[config.mk]
export PLATFORM = ihp-sg13g2
export DESIGN_NAME = mem_access_unit
export DESIGN_NICKNAME = d
export VERILOG_FILES = /design/src/rtl/mem_access_unit_pkg.sv /design/src/rtl/load_extend.sv /design/src/rtl/mem_access_unit.sv
export SDC_FILE = /design/constraint.sdc
export NUM_CORES = 1
export LEC_CHECK = 0
export BUFFER_PORTS_ARGS = -buffer_cell sg13g2_buf_4
export CAP_MARGIN = 20
export CORE_MARGIN = 30
export CORE_UTILIZATION = 51
export CTS_CLUSTER_SIZE = 6
export DETAILED_ROUTE_END_ITERATION = 6
export PLACE_DENSITY = 0.83
export SLEW_MARGIN = 15
export SYNTH_ARGS = -nofsm -noshare
export SYNTH_HDL_FRONTEND = slang
export SYNTH_HIERARCHICAL = 1
export SYNTH_SLANG_ARGS = --single-unit
[constraint.sdc]
create_clock -name clk -period 1.5 [get_ports clk]
set_clock_uncertainty 0.15 [all_clocks]
set_input_delay 0.3 -clock clk [delete_from_list [all_inputs] [get_ports clk]]
set_output_delay 0.3 -clock clk [all_outputs]
set_load 0.05 [all_outputs]
[src/rtl/mem_access_unit_pkg.sv]
// -----------------------------------------------------------------------------
// mem_access_unit_pkg
//   Shared encodings for the MEM-stage load/store path.
//   - size_e  : access size as carried on req_size (byte/half/word/illegal)
//   - state_e : control states of the load/store initiator
//   - BYTE_W / HALF_W and their sign-bit positions, used for lane slicing
//     and sign extension of returned load data
//   - is_misaligned(): alignment/legality check of a request
// -----------------------------------------------------------------------------
package mem_access_unit_pkg;

  typedef enum logic [1:0] {
    SIZE_BYTE    = 2'b00,
    SIZE_HALF    = 2'b01,
    SIZE_WORD    = 2'b10,
    SIZE_ILLEGAL = 2'b11
  } size_e;

  typedef enum logic [1:0] {
    ST_IDLE  = 2'b00,
    ST_ISSUE = 2'b01,
    ST_WAIT  = 2'b10,
    ST_RESP  = 2'b11
  } state_e;

  // Lane widths and the bit positions that carry the sign of each lane.
  localparam int unsigned BYTE_W    = 8;
  localparam int unsigned HALF_W    = 16;
  localparam int unsigned BYTE_SIGN = BYTE_W - 1;
  localparam int unsigned HALF_SIGN = HALF_W - 1;

  // A half must sit on an even address, a word on a multiple of four.
  // The reserved size encoding is reported the same way as a misalignment.
  function automatic logic is_misaligned(input logic [1:0] size,
                                         input logic [1:0] addr_lo);
    logic bad;
    case (size)
      SIZE_BYTE: bad = 1'b0;
      SIZE_HALF: bad = addr_lo[0];
      SIZE_WORD: bad = (addr_lo != 2'b00);
      default:   bad = 1'b1;
    endcase
    return bad;
  endfunction

endpackage

[src/rtl/load_extend.sv]
// -----------------------------------------------------------------------------
// load_extend
//   Combinational size/signedness extension of right-aligned load data.
//   Kept standalone so forwarding logic can apply the same extension.
//
//   Ports
//     size        in  2       access size (size_e encoding)
//     is_unsigned in  1       1 = zero-extend (lbu/lhu), 0 = sign-extend
//     rdata       in  DATA_W  right-aligned lane from memory
//     ext_data    out DATA_W  extended result; words pass through
// -----------------------------------------------------------------------------
module load_extend
  import mem_access_unit_pkg::*;
#(
  parameter int unsigned DATA_W = 32
) (
  input  logic [1:0]        size,
  input  logic              is_unsigned,
  input  logic [DATA_W-1:0] rdata,
  output logic [DATA_W-1:0] ext_data
);

  logic byte_fill;
  logic half_fill;

  // NOTE: every variable written in always_comb gets a value before any
  // branch; a path that leaves one unassigned would infer a latch.
  always_comb begin
    ext_data  = rdata;
    byte_fill = ~is_unsigned & rdata[BYTE_SIGN];
    half_fill = ~is_unsigned & rdata[HALF_SIGN];
    case (size)
      SIZE_BYTE: ext_data = {{(DATA_W - BYTE_W){byte_fill}}, rdata[BYTE_W-1:0]};
      SIZE_HALF: ext_data = {{(DATA_W - HALF_W){half_fill}}, rdata[HALF_W-1:0]};
      default:   ext_data = rdata;
    endcase
  end

endmodule

[src/rtl/mem_access_unit.sv]
// -----------------------------------------------------------------------------
// mem_access_unit
//   Load/store initiator of the MEM stage. Takes one request at a time,
//   drives the data-memory strobes for a single cycle, waits out the
//   memory's registered read latency, extends the returned lane and emits
//   one response pulse with misalignment/range flags.
//
//   Ports
//     clk, rst                 clock (rising edge), async active-low reset
//     req_valid/req_ready      request handshake; ready only while idle
//     req_write                1 = store, 0 = load
//     req_size                 00 byte, 01 half, 10 word, 11 illegal
//     req_unsigned             loads: zero-extend instead of sign-extend
//     req_addr, req_wdata      byte address, right-aligned store data
//     rsp_valid                one-cycle response pulse
//     rsp_rdata                extended load data (0 for stores/errors)
//     rsp_misaligned/rsp_fault error flags, held until the next response
//     busy                     pipeline stall while an access is in flight
//     mem_addr/mem_wdata       address and store data to memory
//     mem_read/mem_write       MemRead/MemWrite, high for one cycle
//     mem_half/mem_byte        HalfOperation/ByteOperation lane strobes
//     mem_rdata                right-aligned, zero-extended read lane
// -----------------------------------------------------------------------------
module mem_access_unit
  import mem_access_unit_pkg::*;
#(
  parameter int unsigned ADDR_W     = 32,
  parameter int unsigned DATA_W     = 32,
  parameter int unsigned MEM_BYTES  = 256,
  parameter int unsigned RD_LATENCY = 1
) (
  input  logic              clk,
  input  logic              rst,
  input  logic              req_valid,
  output logic              req_ready,
  input  logic              req_write,
  input  logic [1:0]        req_size,
  input  logic              req_unsigned,
  input  logic [ADDR_W-1:0] req_addr,
  input  logic [DATA_W-1:0] req_wdata,
  output logic              rsp_valid,
  output logic [DATA_W-1:0] rsp_rdata,
  output logic              rsp_misaligned,
  output logic              rsp_fault,
  output logic              busy,
  output logic [ADDR_W-1:0] mem_addr,
  output logic              mem_read,
  output logic              mem_write,
  output logic              mem_half,
  output logic              mem_byte,
  output logic [DATA_W-1:0] mem_wdata,
  input  logic [DATA_W-1:0] mem_rdata
);

  localparam int unsigned CNT_W = $clog2(RD_LATENCY + 1);

  state_e            state_q;
  state_e            state_d;
  logic [CNT_W-1:0]  cnt_q;
  size_e             size_q;
  logic              unsigned_q;
  logic [DATA_W-1:0] ext_data;

  // ---------------------------------------------------------------------------
  // Request checks, evaluated on the request as presented in IDLE.
  // ---------------------------------------------------------------------------
  logic req_misaligned;
  logic req_fault;
  logic req_err;

  assign req_misaligned = is_misaligned(req_size, req_addr[1:0]);
  assign req_fault      = (req_addr >= ADDR_W'(MEM_BYTES));
  assign req_err        = req_misaligned | req_fault;

  // ---------------------------------------------------------------------------
  // Extension of the returned lane, using the size captured at acceptance.
  // ---------------------------------------------------------------------------
  load_extend #(
    .DATA_W (DATA_W)
  ) u_load_extend (
    .size        (size_q),
    .is_unsigned (unsigned_q),
    .rdata       (mem_rdata),
    .ext_data    (ext_data)
  );

  // ---------------------------------------------------------------------------
  // State register.
  // ---------------------------------------------------------------------------
  // NOTE: clocked state uses non-blocking assignments so every register
  // samples pre-edge values regardless of statement order.
  always_ff @(posedge clk or negedge rst) begin
    if (!rst) state_q <= ST_IDLE;
    else      state_q <= state_d;
  end

  // ---------------------------------------------------------------------------
  // Next state and state-decoded outputs. Handshake/stall outputs come
  // straight from the state so an asynchronous reset clears them at once.
  // ---------------------------------------------------------------------------
  always_comb begin
    state_d   = state_q;
    req_ready = 1'b0;
    busy      = 1'b1;
    rsp_valid = 1'b0;
    case (state_q)
      ST_IDLE: begin
        req_ready = 1'b1;
        busy      = 1'b0;
        if (req_valid) state_d = req_err ? ST_RESP : ST_ISSUE;
      end
      // Stores complete with the strobe; loads wait for the read data.
      ST_ISSUE: state_d = mem_write ? ST_RESP : ST_WAIT;
      ST_WAIT:  if (cnt_q == CNT_W'(1)) state_d = ST_RESP;
      ST_RESP: begin
        rsp_valid = 1'b1;
        state_d   = ST_IDLE;
      end
      default: state_d = ST_IDLE;
    endcase
  end

  // ---------------------------------------------------------------------------
  // Memory-port and response registers.
  // The strobes are set on acceptance and cleared on leaving ISSUE, so they
  // are high for exactly the ISSUE cycle. Response registers change only on
  // the edge that enters RESP, so they hold their value between responses.
  // ---------------------------------------------------------------------------
  // NOTE: the address/data registers are reset along with the strobes; the
  // memory port must present all zeros while reset is held.
  always_ff @(posedge clk or negedge rst) begin
    if (!rst) begin
      mem_addr       <= '0;
      mem_wdata      <= '0;
      mem_read       <= 1'b0;
      mem_write      <= 1'b0;
      mem_half       <= 1'b0;
      mem_byte       <= 1'b0;
      cnt_q          <= '0;
      size_q         <= SIZE_BYTE;
      unsigned_q     <= 1'b0;
      rsp_rdata      <= '0;
      rsp_misaligned <= 1'b0;
      rsp_fault      <= 1'b0;
    end else begin
      case (state_q)
        ST_IDLE: begin
          if (req_valid) begin
            if (req_err) begin
              // Rejected request: report directly, memory is never touched.
              rsp_rdata      <= '0;
              rsp_misaligned <= req_misaligned;
              rsp_fault      <= req_fault;
            end else begin
              mem_addr   <= req_addr;
              mem_wdata  <= req_wdata;
              mem_half   <= (req_size == SIZE_HALF);
              mem_byte   <= (req_size == SIZE_BYTE);
              mem_read   <= ~req_write;
              mem_write  <= req_write;
              size_q     <= size_e'(req_size);
              unsigned_q <= req_unsigned;
            end
          end
        end
        ST_ISSUE: begin
          mem_read  <= 1'b0;
          mem_write <= 1'b0;
          mem_half  <= 1'b0;
          mem_byte  <= 1'b0;
          cnt_q     <= CNT_W'(RD_LATENCY);
          if (mem_write) begin
            rsp_rdata      <= '0;
            rsp_misaligned <= 1'b0;
            rsp_fault      <= 1'b0;
          end
        end
        ST_WAIT: begin
          if (cnt_q == CNT_W'(1)) begin
            rsp_rdata      <= ext_data;
            rsp_misaligned <= 1'b0;
            rsp_fault      <= 1'b0;
          end else begin
            cnt_q <= cnt_q - CNT_W'(1);
          end
        end
        default: ;
      endcase
    end
  end

endmodule

# ---- After elaboration in Yosys (flattened, before gate mapping)
# Index checks and enable logic that the tools add are counted.
dict set report totals {
  reg_bits 108
  in_bits 103
  wordCells 80
}
dict set report classes {
  n_addsub 1
  n_lt_le_gt_ge 1
  n_eq_ne 11
  n_mux 37
  bitwise_logic 6
  reduce_logical 11
}
# op count
set ops {}
lappend ops {{two-way mux 32 bit} 4}
lappend ops {{case mux 32 bit (3 select lines)} 1}
lappend ops {{case mux 32 bit (2 select lines)} 1}
lappend ops {{>= comparator 32 x 9 -> 1 bit, second input constant} 1}
lappend ops {{two-way mux 1 bit} 19}
lappend ops {{!= test 2 bit, second input constant} 5}
lappend ops {{case mux 1 bit (2 select lines)} 5}
lappend ops {{case mux 1 bit (3 select lines)} 3}
lappend ops {{case mux 2 bit (4 select lines)} 1}
lappend ops {{== test 2 x 1 -> 1 bit, second input constant} 3}
lappend ops {{== test 2 bit, second input constant} 3}
lappend ops {{zero test 2 bit} 3}
lappend ops {{two-way mux 2 bit} 3}
lappend ops {{AND reduction 3 bit} 2}
lappend ops {{nonzero test 2 bit} 3}
lappend ops {{AND reduction 5 bit} 1}
lappend ops {{inverter 1 bit} 3}
lappend ops {{nonzero test 3 bit} 1}
lappend ops {{AND 1 bit} 2}
lappend ops {{AND reduction 2 bit} 1}
lappend ops {{OR 1 bit} 1}
lappend ops {{subtractor 1 bit, second input constant} 1}

# ---- Depth between registers and ports, before layout
# Gate-level depths: netlist (run 1).
dict set report depth {
  depth_word 6
  ltp_mapped 8
}

# ---- By module
# Netlist (run 1), hierarchy kept.
# module instances cells_per_inst area_each_um2 seq_area_each_um2
set modules_own_cells {}
lappend modules_own_cells {mem_access_unit 1 420 8634.7 5290.8}
lappend modules_own_cells {load_extend 1 56 673.1 0.0}

# ---- Worst setup path after synthesis (run 1)
# OpenSTA, ideal clock, no wires.
dict set report synth_timing {
  kind {register to register}
  start {register state_q[0]}
  end {register mem_addr[6]}
  arrival_ps 1295
  required_time_ps 1229
  setup_slack_ps -66
  path_stages_with_launch 8
  n_path_buf 3
  path_cell_list {dfrbpq_1 -> nor2_1 -> and2_1 -> nand4_1 -> buf_4 -> buf_16 -> buf_16 -> mux2_1}
}
dict set report synth_between {
  elab_chain_len 2
}
# element line_no
set synth_lines {}
lappend synth_lines {{from (decl)} mem_access_unit.sv:57} ;# state_e state_q;
lappend synth_lines {{from (signal assigned)} mem_access_unit.sv:94} ;# else state_q <= state_d;
lappend synth_lines {{zero test 2 bit} mem_access_unit.sv:146} ;# case (state_q)
lappend synth_lines {{AND reduction 3 bit (no source line)} -}
lappend synth_lines {{to (signal assigned)} mem_access_unit.sv:155} ;# mem_addr <= req_addr;
lappend synth_lines {{to (decl)} mem_access_unit.sv:46} ;# output logic [ADDR_W-1:0] mem_addr,
# Every way passes these cells.
# A chain may end at the register's enable or synchronous reset.

# ---- Worst setup path after layout (run 1)
dict set report layout_timing {
  start {register state_q[1]}
  end {output rsp_valid}
}
dict set report layout_between {
  elab_chain_len 2
}
# element line_no
set layout_lines {}
lappend layout_lines {{== test 2 bit} mem_access_unit.sv:106} ;# case (state_q)
lappend layout_lines {{two-way mux 1 bit} mem_access_unit.sv:106}
lappend layout_lines {{to (decl)} mem_access_unit.sv:41} ;# output logic rsp_valid,
# Every way passes these cells.

==> results of run 1 <==
==> Yosys cell counts (all sizes together) <==
cell,instances
xnor2,1
dfrbpq,108
a21oi,1
and3,1
nor3,3
mux2,58
o21ai,33
nor2,36
nor2b,9
nand3,33
or2,3
buf,42
nand4,5
a21o,48
and2,45
and4,2
nand2b,2
nand2,1
inv,37
nor4,6
nand3b,2
==> kinds of logic after synthesis <==
logic type / after synthesis
xor+xnor: 1
flops: 108
simple gates: 148
buf+inv: 79
compound gates: 82
mux: 58
==> area by class of cell <==
type                            instances  area [sq um]
Sequential cell                       108          5290
Timing Repair Buffer                  333          4510
Fill cell                             677          4020
Multi-Input combinational cell        289          3350
Clock buffer                           17           392
Inverter                               37           203
Clock inverter                          4          21.8
==> flip-flops by register name (all words and copies together), names as in the netlist <==
| register | count |
|---|---|
| size_q | 2 |
| mem_wdata | 32 |
| mem_addr | 32 |
| rsp_rdata | 32 |
| rsp_misaligned | 1 |
| mem_half | 1 |
| rsp_fault | 1 |
| cnt_q | 1 |
| unsigned_q | 1 |
| mem_read | 1 |
| mem_byte | 1 |
| state_q | 2 |
| mem_write | 1 |
==> worst paths after layout <==
path                                  to     startpoint  slack (ns)  depth (start not counted)
max                            rsp_valid     state_q[1]        0.08                          3
max reg2reg                mem_wdata[15]     state_q[0]        0.12                          7
max in group asynchronous    mem_addr[6]            rst        0.74                          3
min reg2reg                 mem_addr[27]   mem_addr[27]        0.13                          1
min                        mem_wdata[18]  req_wdata[18]        0.02                          2
min in group asynchronous     unsigned_q            rst        0.15                          2
==> power breakdown <==
part | total [mW] | internal (mW) | switching, mW
Clock | 1.51 | 0.813 | 0.694
Sequential | 4.67 | 4.50 | 0.171
Combinational | 2.95 | 1.17 | 1.77
Total | 9.13 | 6.49 | 2.63
==> layer usage <==
layer	GRT usage	up-vias
Metal1	-	2305
Metal5	0	-
Metal4	0.00217	0
Metal2	0.220	2054
Metal3	0.137	82
==> repair_timing <==
| action | 4_1_cts | 5_1_grt |
|---|---|---|
| hold buffers | 30 | 9 |
| gates resized for setup | 0 | 1 |
| endpoints found under the setup margin | 0 | 12 |
| hold endpoints to repair | 30 | 9 |
| setup buffers | 0 | 2 |
==> results.toml, run 1 <==
[synth]
synth_cell_type_count = 28
yosysTopAreaCell = "dfrbpq_1"
ys_ff_latch = 108
yosys.area_share.simple = 0.146
netlist.area_leader.share = 0.568
yosys.area_share.xor_xnor = 0.00156
seq_area_frac_synth = 0.568
synthMuxAreaShare = 0.113
synth_comb_area_leader = "simple AND/OR/NAND/NOR gates"
yosysWarnings = 4
synth_area_sq_um = 9310
synthCells = 476
synth.area.top_cells = "dfrbpq_1 (57%), mux2_1 (11%), a21o_1 (6.5%), and2_1 (4.4%), nand3_1 (3.2%)"
mappedNetlistNets = 579
avgSynthCellArea_sq_um = 19.6
synth_compound_area_frac = 0.0986

[clocking]
cts.clk_slew.worst_paths_ns = 0.04
cts_tree = "built"
clock-sinks = 108
cts.path.max_buffers = 2
clock_latency_ns = 0.33
cts_made_buffers = 17
htreeDepth = 4
cts-root-buf = "buf_4"

[sta]
rsz0062_at_grt = "false"
max_slew_margin = 0.876
holdWs_ns = 0.0194
setup_slack_ns = 0.0826
tightest_slew_ns = 0.311
fin_tns_setup_ns = 0
setup_viol = 0
fin_crit_sh = 0.945
finalHoldViolations = 0
drv_fanout = 1
fin_crit_ns = 1.42
final_max_slew_viol_count = 0
max_freq_mhz = 705

[floorplanning]
core-area_sq_um = 17800
taps = 0
rows = 35
die_area_sq_um = 38100
io_pins = 208
initial_utilization = 0.523
die_w_um = 195
die_height_um = 195

[finish]
stdcell_count = 788
antennaDiodeCount = 0
drive_gt1_frac = 0.326
fin_util = 0.774
layout_common_cells = "buf_4 (215), dfrbpq_1 (108), buf_1 (62), mux2_1 (57), a21o_1 (48)"
area_growth_pct = 47.9
final_cell_area_sq_um = 13800
final_common_cell = "buf_4"
finish.net_count = 889

[detailed_routing]
wl_per_cell_um = 32.5
wl_metal4_um = 597
drt-metal2-wl_mm = 14.0
ant_nets = 0
drc = 0
drt-total-wl_mm = 25.6
vias = 4441
via_per_inst = 5.64
top_layer = "Metal4"
drt-initial-drc-count = 213
route.metal3.wl_mm = 11.0
firstDrtPassIters = 4

[critical_path]
critPathRequiredTime_ns = 1.05
crit_arrival_ns = 0.97
crit_family = "buffers and inverters"
crit_fanout = 7
slowest_delay_ns = 0.21
cp-end-kind = "output port"
cp-start-kind = "flip-flop"
crit_buf_inv = 2
crit_type = "reg -> out"
slowest_stage = "dfrbpq_1"
path_cells = "buf_1, and2_1, buf_4"

[grt]
grt_pass1_vias = 4735
antenna_found_initial = 0
grt_overflow = 0
grt_pass1_wl_mm = 36.9
gr-usage-all-layers = 0.0873
grt_max_degree = 17

[placed_design]
post_dp_cell_area_sq_um = 12700
dpl.hpwl_mm = 20.6
gp_congestion = 0.610
placed_cells = 726
dpl_worst_slack_ns = -0.0762
io_buffers = 207

[power]
total_power_mw = 9.13
worst_ir_drop_vdd_mv = 8.19
leakagePower_nw = 394
p_per_area_nw_per_um2 = 663

[status]
status = "complete, but fails checks"
violations = "fanout limit"

[run]
maxCapViolCount = 0

[min_path]
hp-class = "in -> reg"
No activity file was read; power rests on OpenSTA's default activity.
==> run 2: changes to the inputs <==
RECOVER_POWER = 100   (was not set)
clock period = 1.4 ns   (was 1.5 ns; I/O delays follow)
==> results.toml, run 2 (synthesis gave the netlist of run 1 again) <==
[critical_path]
crit_fanout = 8
cp-end-kind = "flip-flop"
critPathRequiredTime_ns = 1.47
crit_type = "in -> reg"
crit_buf_inv = 3
crit_family = "buffers and inverters"
crit_arrival_ns = 1.43
slowest_stage = "dlygate4sd3_1"
path_cells = "dlygate4sd3_1, buf_4, mux2_1, mux2_2, buf_1, o21ai_1, a21o_1"
cp-start-kind = "primary input"
slowest_delay_ns = 0.37

[clocking]
cts_made_buffers = 17
clock_latency_ns = 0.33
clock-sinks = 108
cts-root-buf = "buf_4"
cts.path.max_buffers = 2
htreeDepth = 4
cts.clk_slew.worst_paths_ns = 0.04
cts_tree = "built"

[finish]
drive_gt1_frac = 0.307
top_regs = "mem_addr (32), mem_wdata (32), rsp_rdata (32)"
fillCellCount = 697
area_growth_pct = 46.9
layout_common_cells = "buf_4 (199), dfrbpq_1 (107), buf_1 (77), mux2_1 (56), a21o_1 (48)"
finish.net_count = 888
antennaDiodeCount = 0
final_common_cell = "buf_4"

[floorplanning]
die_height_um = 195
die_w_um = 195
die_area_sq_um = 38100
initial_utilization = 0.523
io_pins = 208
core-area_sq_um = 17800
taps = 0
rows = 35

[detailed_routing]
ant_nets = 0
top_layer = "Metal4"
route.metal3.wl_mm = 11.2
wl_per_cell_um = 33.7
drt-initial-drc-count = 286
vias = 4561
wl_metal4_um = 577
via_per_inst = 5.80
drt-total-wl_mm = 26.5
drt-metal2-wl_mm = 14.7
drc = 0
firstDrtPassIters = 4

[sta]
drv_fanout = 1
fin_crit_sh = 0.976
max_slew_margin = 0.886
holdWs_ns = 0.0184
final_max_slew_viol_count = 0
tightest_slew_ns = 0.287
finalHoldViolations = 0
setup_viol = 0
max_freq_mhz = 732
fin_crit_ns = 1.37

[min_path]
hp-class = "in -> reg"

[grt]
grt_max_degree = 17
grt_overflow = 0
gr-usage-all-layers = 0.0925
antenna_found_initial = 0
grt_pass1_vias = 4832
grt_pass1_wl_mm = 39.1

[power]
worst_ir_drop_vdd_mv = 10.4
leakagePower_nw = 395
total_power_mw = 9.72
p_per_area_nw_per_um2 = 711

[placed_design]
gp_congestion = 0.628
io_buffers = 207
dpl.hpwl_mm = 21.2

[status]
violations = "fanout limit"
status = "complete, but fails checks"

[run]
maxCapViolCount = 0
==> run 2: cell count changes in the layout (fill, tap and decap cells not counted), sizes merged <==
cell and delta:
buf -3, dlygate4sd3 +2
==> run 2: metal layers <==
layer   track usage  vias up
Metal2        0.241     2159
Metal4     0.000914        0
Metal5            0        -
Metal3        0.139       98
Metal1            -     2304
==> run 2: layout make-up <==
cell class | count | area, sq um | share of cell area
sequential | 108 | 5290 | 0.387
timing repair buffer | 332 | 4400 | 0.322
multi-input combinational | 289 | 3360 | 0.246
clock buffer | 17 | 392 | 0.0287
inverter | 37 | 207 | 0.0151
clock inverter | 4 | 21.8 | 0.00159
==> run 2: path summary, 6_finish.rpt <==
kind                               from       endpoint  slack [ns]  cells past startpoint
hold / removal              req_addr[0]    mem_addr[0]        0.02                      2
setup reg to reg             state_q[0]  mem_wdata[26]        0.08                      7
max in group asynchronous           rst       mem_byte        0.46                      3
setup / recovery              req_valid   rsp_rdata[4]        0.03                      7
hold reg to reg            mem_addr[10]   mem_addr[10]        0.13                      1
min in group asynchronous           rst   mem_addr[27]        0.28                      2
==> run 2: power breakdown <==
group          switching [mW]  internal (mW)
Clock                   0.731          0.871
Sequential              0.177           4.83
Combinational            1.93           1.18
==> run 2: what timing repair did <==
item	CTS	global route
gates resized for setup	3	5
endpoints found under the hold margin	40	1
pin swaps	1	3
setup endpoints to repair	1	64
hold buffers	40	1
setup buffers	0	2
==> run 2: per-stage QoR <==
stage               utilization  setup slack (ns)  setup TNS (ns)  cell area [sq um]  cells
floorplan                     -          -0.00220        -0.00659               9320    476
global placement          0.714           -0.0828           -4.28              12700    723
detailed placement        0.714            -0.173           -9.63              12700    723
CTS                       0.774           0.00738               0              13800    784
global route              0.769          -0.00726        -0.00734              13700    787
finish                    0.769            0.0342               0              13700    787
==> run 3: changes to the inputs <==
SETUP_SLACK_MARGIN = 0.1   (was not set)
==> results.toml, run 3 (synthesis gave the netlist of run 1 again) <==
[floorplanning]
initial_utilization = 0.523
rows = 35
die_w_um = 195
die_area_sq_um = 38100
io_pins = 208
taps = 0
die_height_um = 195
core-area_sq_um = 17800

[critical_path]
crit_type = "reg -> reg"
r2r-start = "state_q[1]"
cp-start-kind = "flip-flop"
path_cells = "nor2_2, and2_1, nand4_1, buf_4, buf_8, buf_16, buf_1, mux2_1"
slowest_delay_ns = 0.22
crit_fanout = 6
rr_worst_depth = 8
crit_arrival_ns = 1.42
critPathRequiredTime_ns = 1.46
cp-end-kind = "flip-flop"
r2r_slack_ns = 0.03
regToRegEndpoint = "mem_wdata[10]"
startpoint = "state_q[1]"
slowest_stage = "dfrbpq_1"

[sta]
fin_crit_ns = 1.37
tightest_slew_ns = 0.300
final_max_slew_viol_count = 0
max_freq_mhz = 732
max_slew_margin = 0.880
fin_tns_setup_ns = 0
setup_viol = 0
finalHoldViolations = 0
fin_crit_sh = 0.975
rsz0062_at_grt = "true"
drv_fanout = 1

[detailed_routing]
wl_per_cell_um = 35.3
ant_nets = 0
via_per_inst = 5.95
drt-initial-drc-count = 287
drc = 0
vias = 4778
firstDrtPassIters = 4
drt-total-wl_mm = 28.4

[finish]
area_growth_pct = 47.5
top_regs = "mem_addr (32), mem_wdata (32), rsp_rdata (32)"
final_common_cell = "buf_1"
finish.net_count = 904
drive_gt1_frac = 0.213
antennaDiodeCount = 0
layout_common_cells = "buf_1 (160), dfrbpq_1 (107), buf_4 (104), mux2_1 (58), a21o_1 (48)"

[grt]
grt_pass1_vias = 4913
grt_overflow = 0
grt_max_degree = 17
gr-usage-all-layers = 0.0901
antenna_found_initial = 0
grt_pass1_wl_mm = 38.4

[placed_design]
gp_congestion = 0.618
io_buffers = 207
dpl.hpwl_mm = 19.9

[clocking]
cts.path.max_buffers = 2
cts-root-buf = "buf_4"
cts.clk_slew.worst_paths_ns = 0.04
htreeDepth = 4
cts_tree = "built"
cts_made_buffers = 17
clock_latency_ns = 0.33
clock-sinks = 108

[min_path]
hold_depth = 3
hold_end = "mem_read"
worstHoldStart = "req_write"
hp-class = "in -> reg"

[status]
status = "complete, but fails checks"
violations = "fanout limit"

[power]
leakagePower_nw = 393
worst_ir_drop_vdd_mv = 8.66
total_power_mw = 10.0
p_per_area_nw_per_um2 = 731

[run]
maxCapViolCount = 0
-- run 3: cell count changes in the layout (fill, tap and decap cells not counted), sizes merged --
cell | before | now
dlygate4sd3 | 41 | 44
buf | 308 | 321
-- run 3: critical path: cells and delay by family (launching register included) --
family,cells,cell delay [ns]
buffers and inverters,4,0.38
and+or+nand+nor,3,0.32
DFF,1,0.22
muxes,1,0.17
-- run 3: where the power goes --
part / internal, mW / switching, mW / total [mW]
sequential: 4.83 / 0.156 / 4.98
combinational: 1.41 / 2.01 / 3.42
clock: 0.872 / 0.755 / 1.63
-- run 3: worst max-delay path by stage --
stage                          endpoint  cells after the start
after global routing      mem_wdata[10]                      8
final                     mem_wdata[10]                      8
after floorplan             mem_addr[6]                      8
after detailed placement    mem_addr[9]                      9
after CTS                     rsp_valid                      3
after global placement     mem_wdata[6]                      8
-- run 3: what timing repair did --
action,in CTS,in global routing
pin swaps,3,7
resized for setup,13,50
hold buffers,44,0
setup buffers,6,13
endpoints found under the setup margin,28,66
endpoints found under the hold margin,44,0
-- run 3: final cells by class --
class,count,area (sq um)
Sequential cell,108,5290
Timing Repair Buffer,348,4450
Fill cell,687,4050
Multi-Input combinational cell,289,3360
Clock buffer,17,392
Inverter,37,214
Clock inverter,4,21.8
-- run 3: metal layers --
layer	vias to the layer above	routed length (um)	global-route usage
Metal5	-	3	0
Metal4	2	650	0.000914
Metal3	104	12300	0.144
Metal2	2342	15400	0.224
Metal1	2330	-	-
-- run 3: stage by stage --
stage	setup slack, ns	std cells	hold slack (ns)	area [sq um]	utilization
after floorplan	-0.00220	476	0.111	9380	-
final	0.0347	803	0.0381	13700	0.772
after global placement	-0.0624	717	0.118	12700	0.715
after global routing	0.000935	803	0.00595	13700	0.772
after detailed placement	-0.218	719	0.118	12700	0.715
after CTS	0.101	790	0.0210	14000	0.785
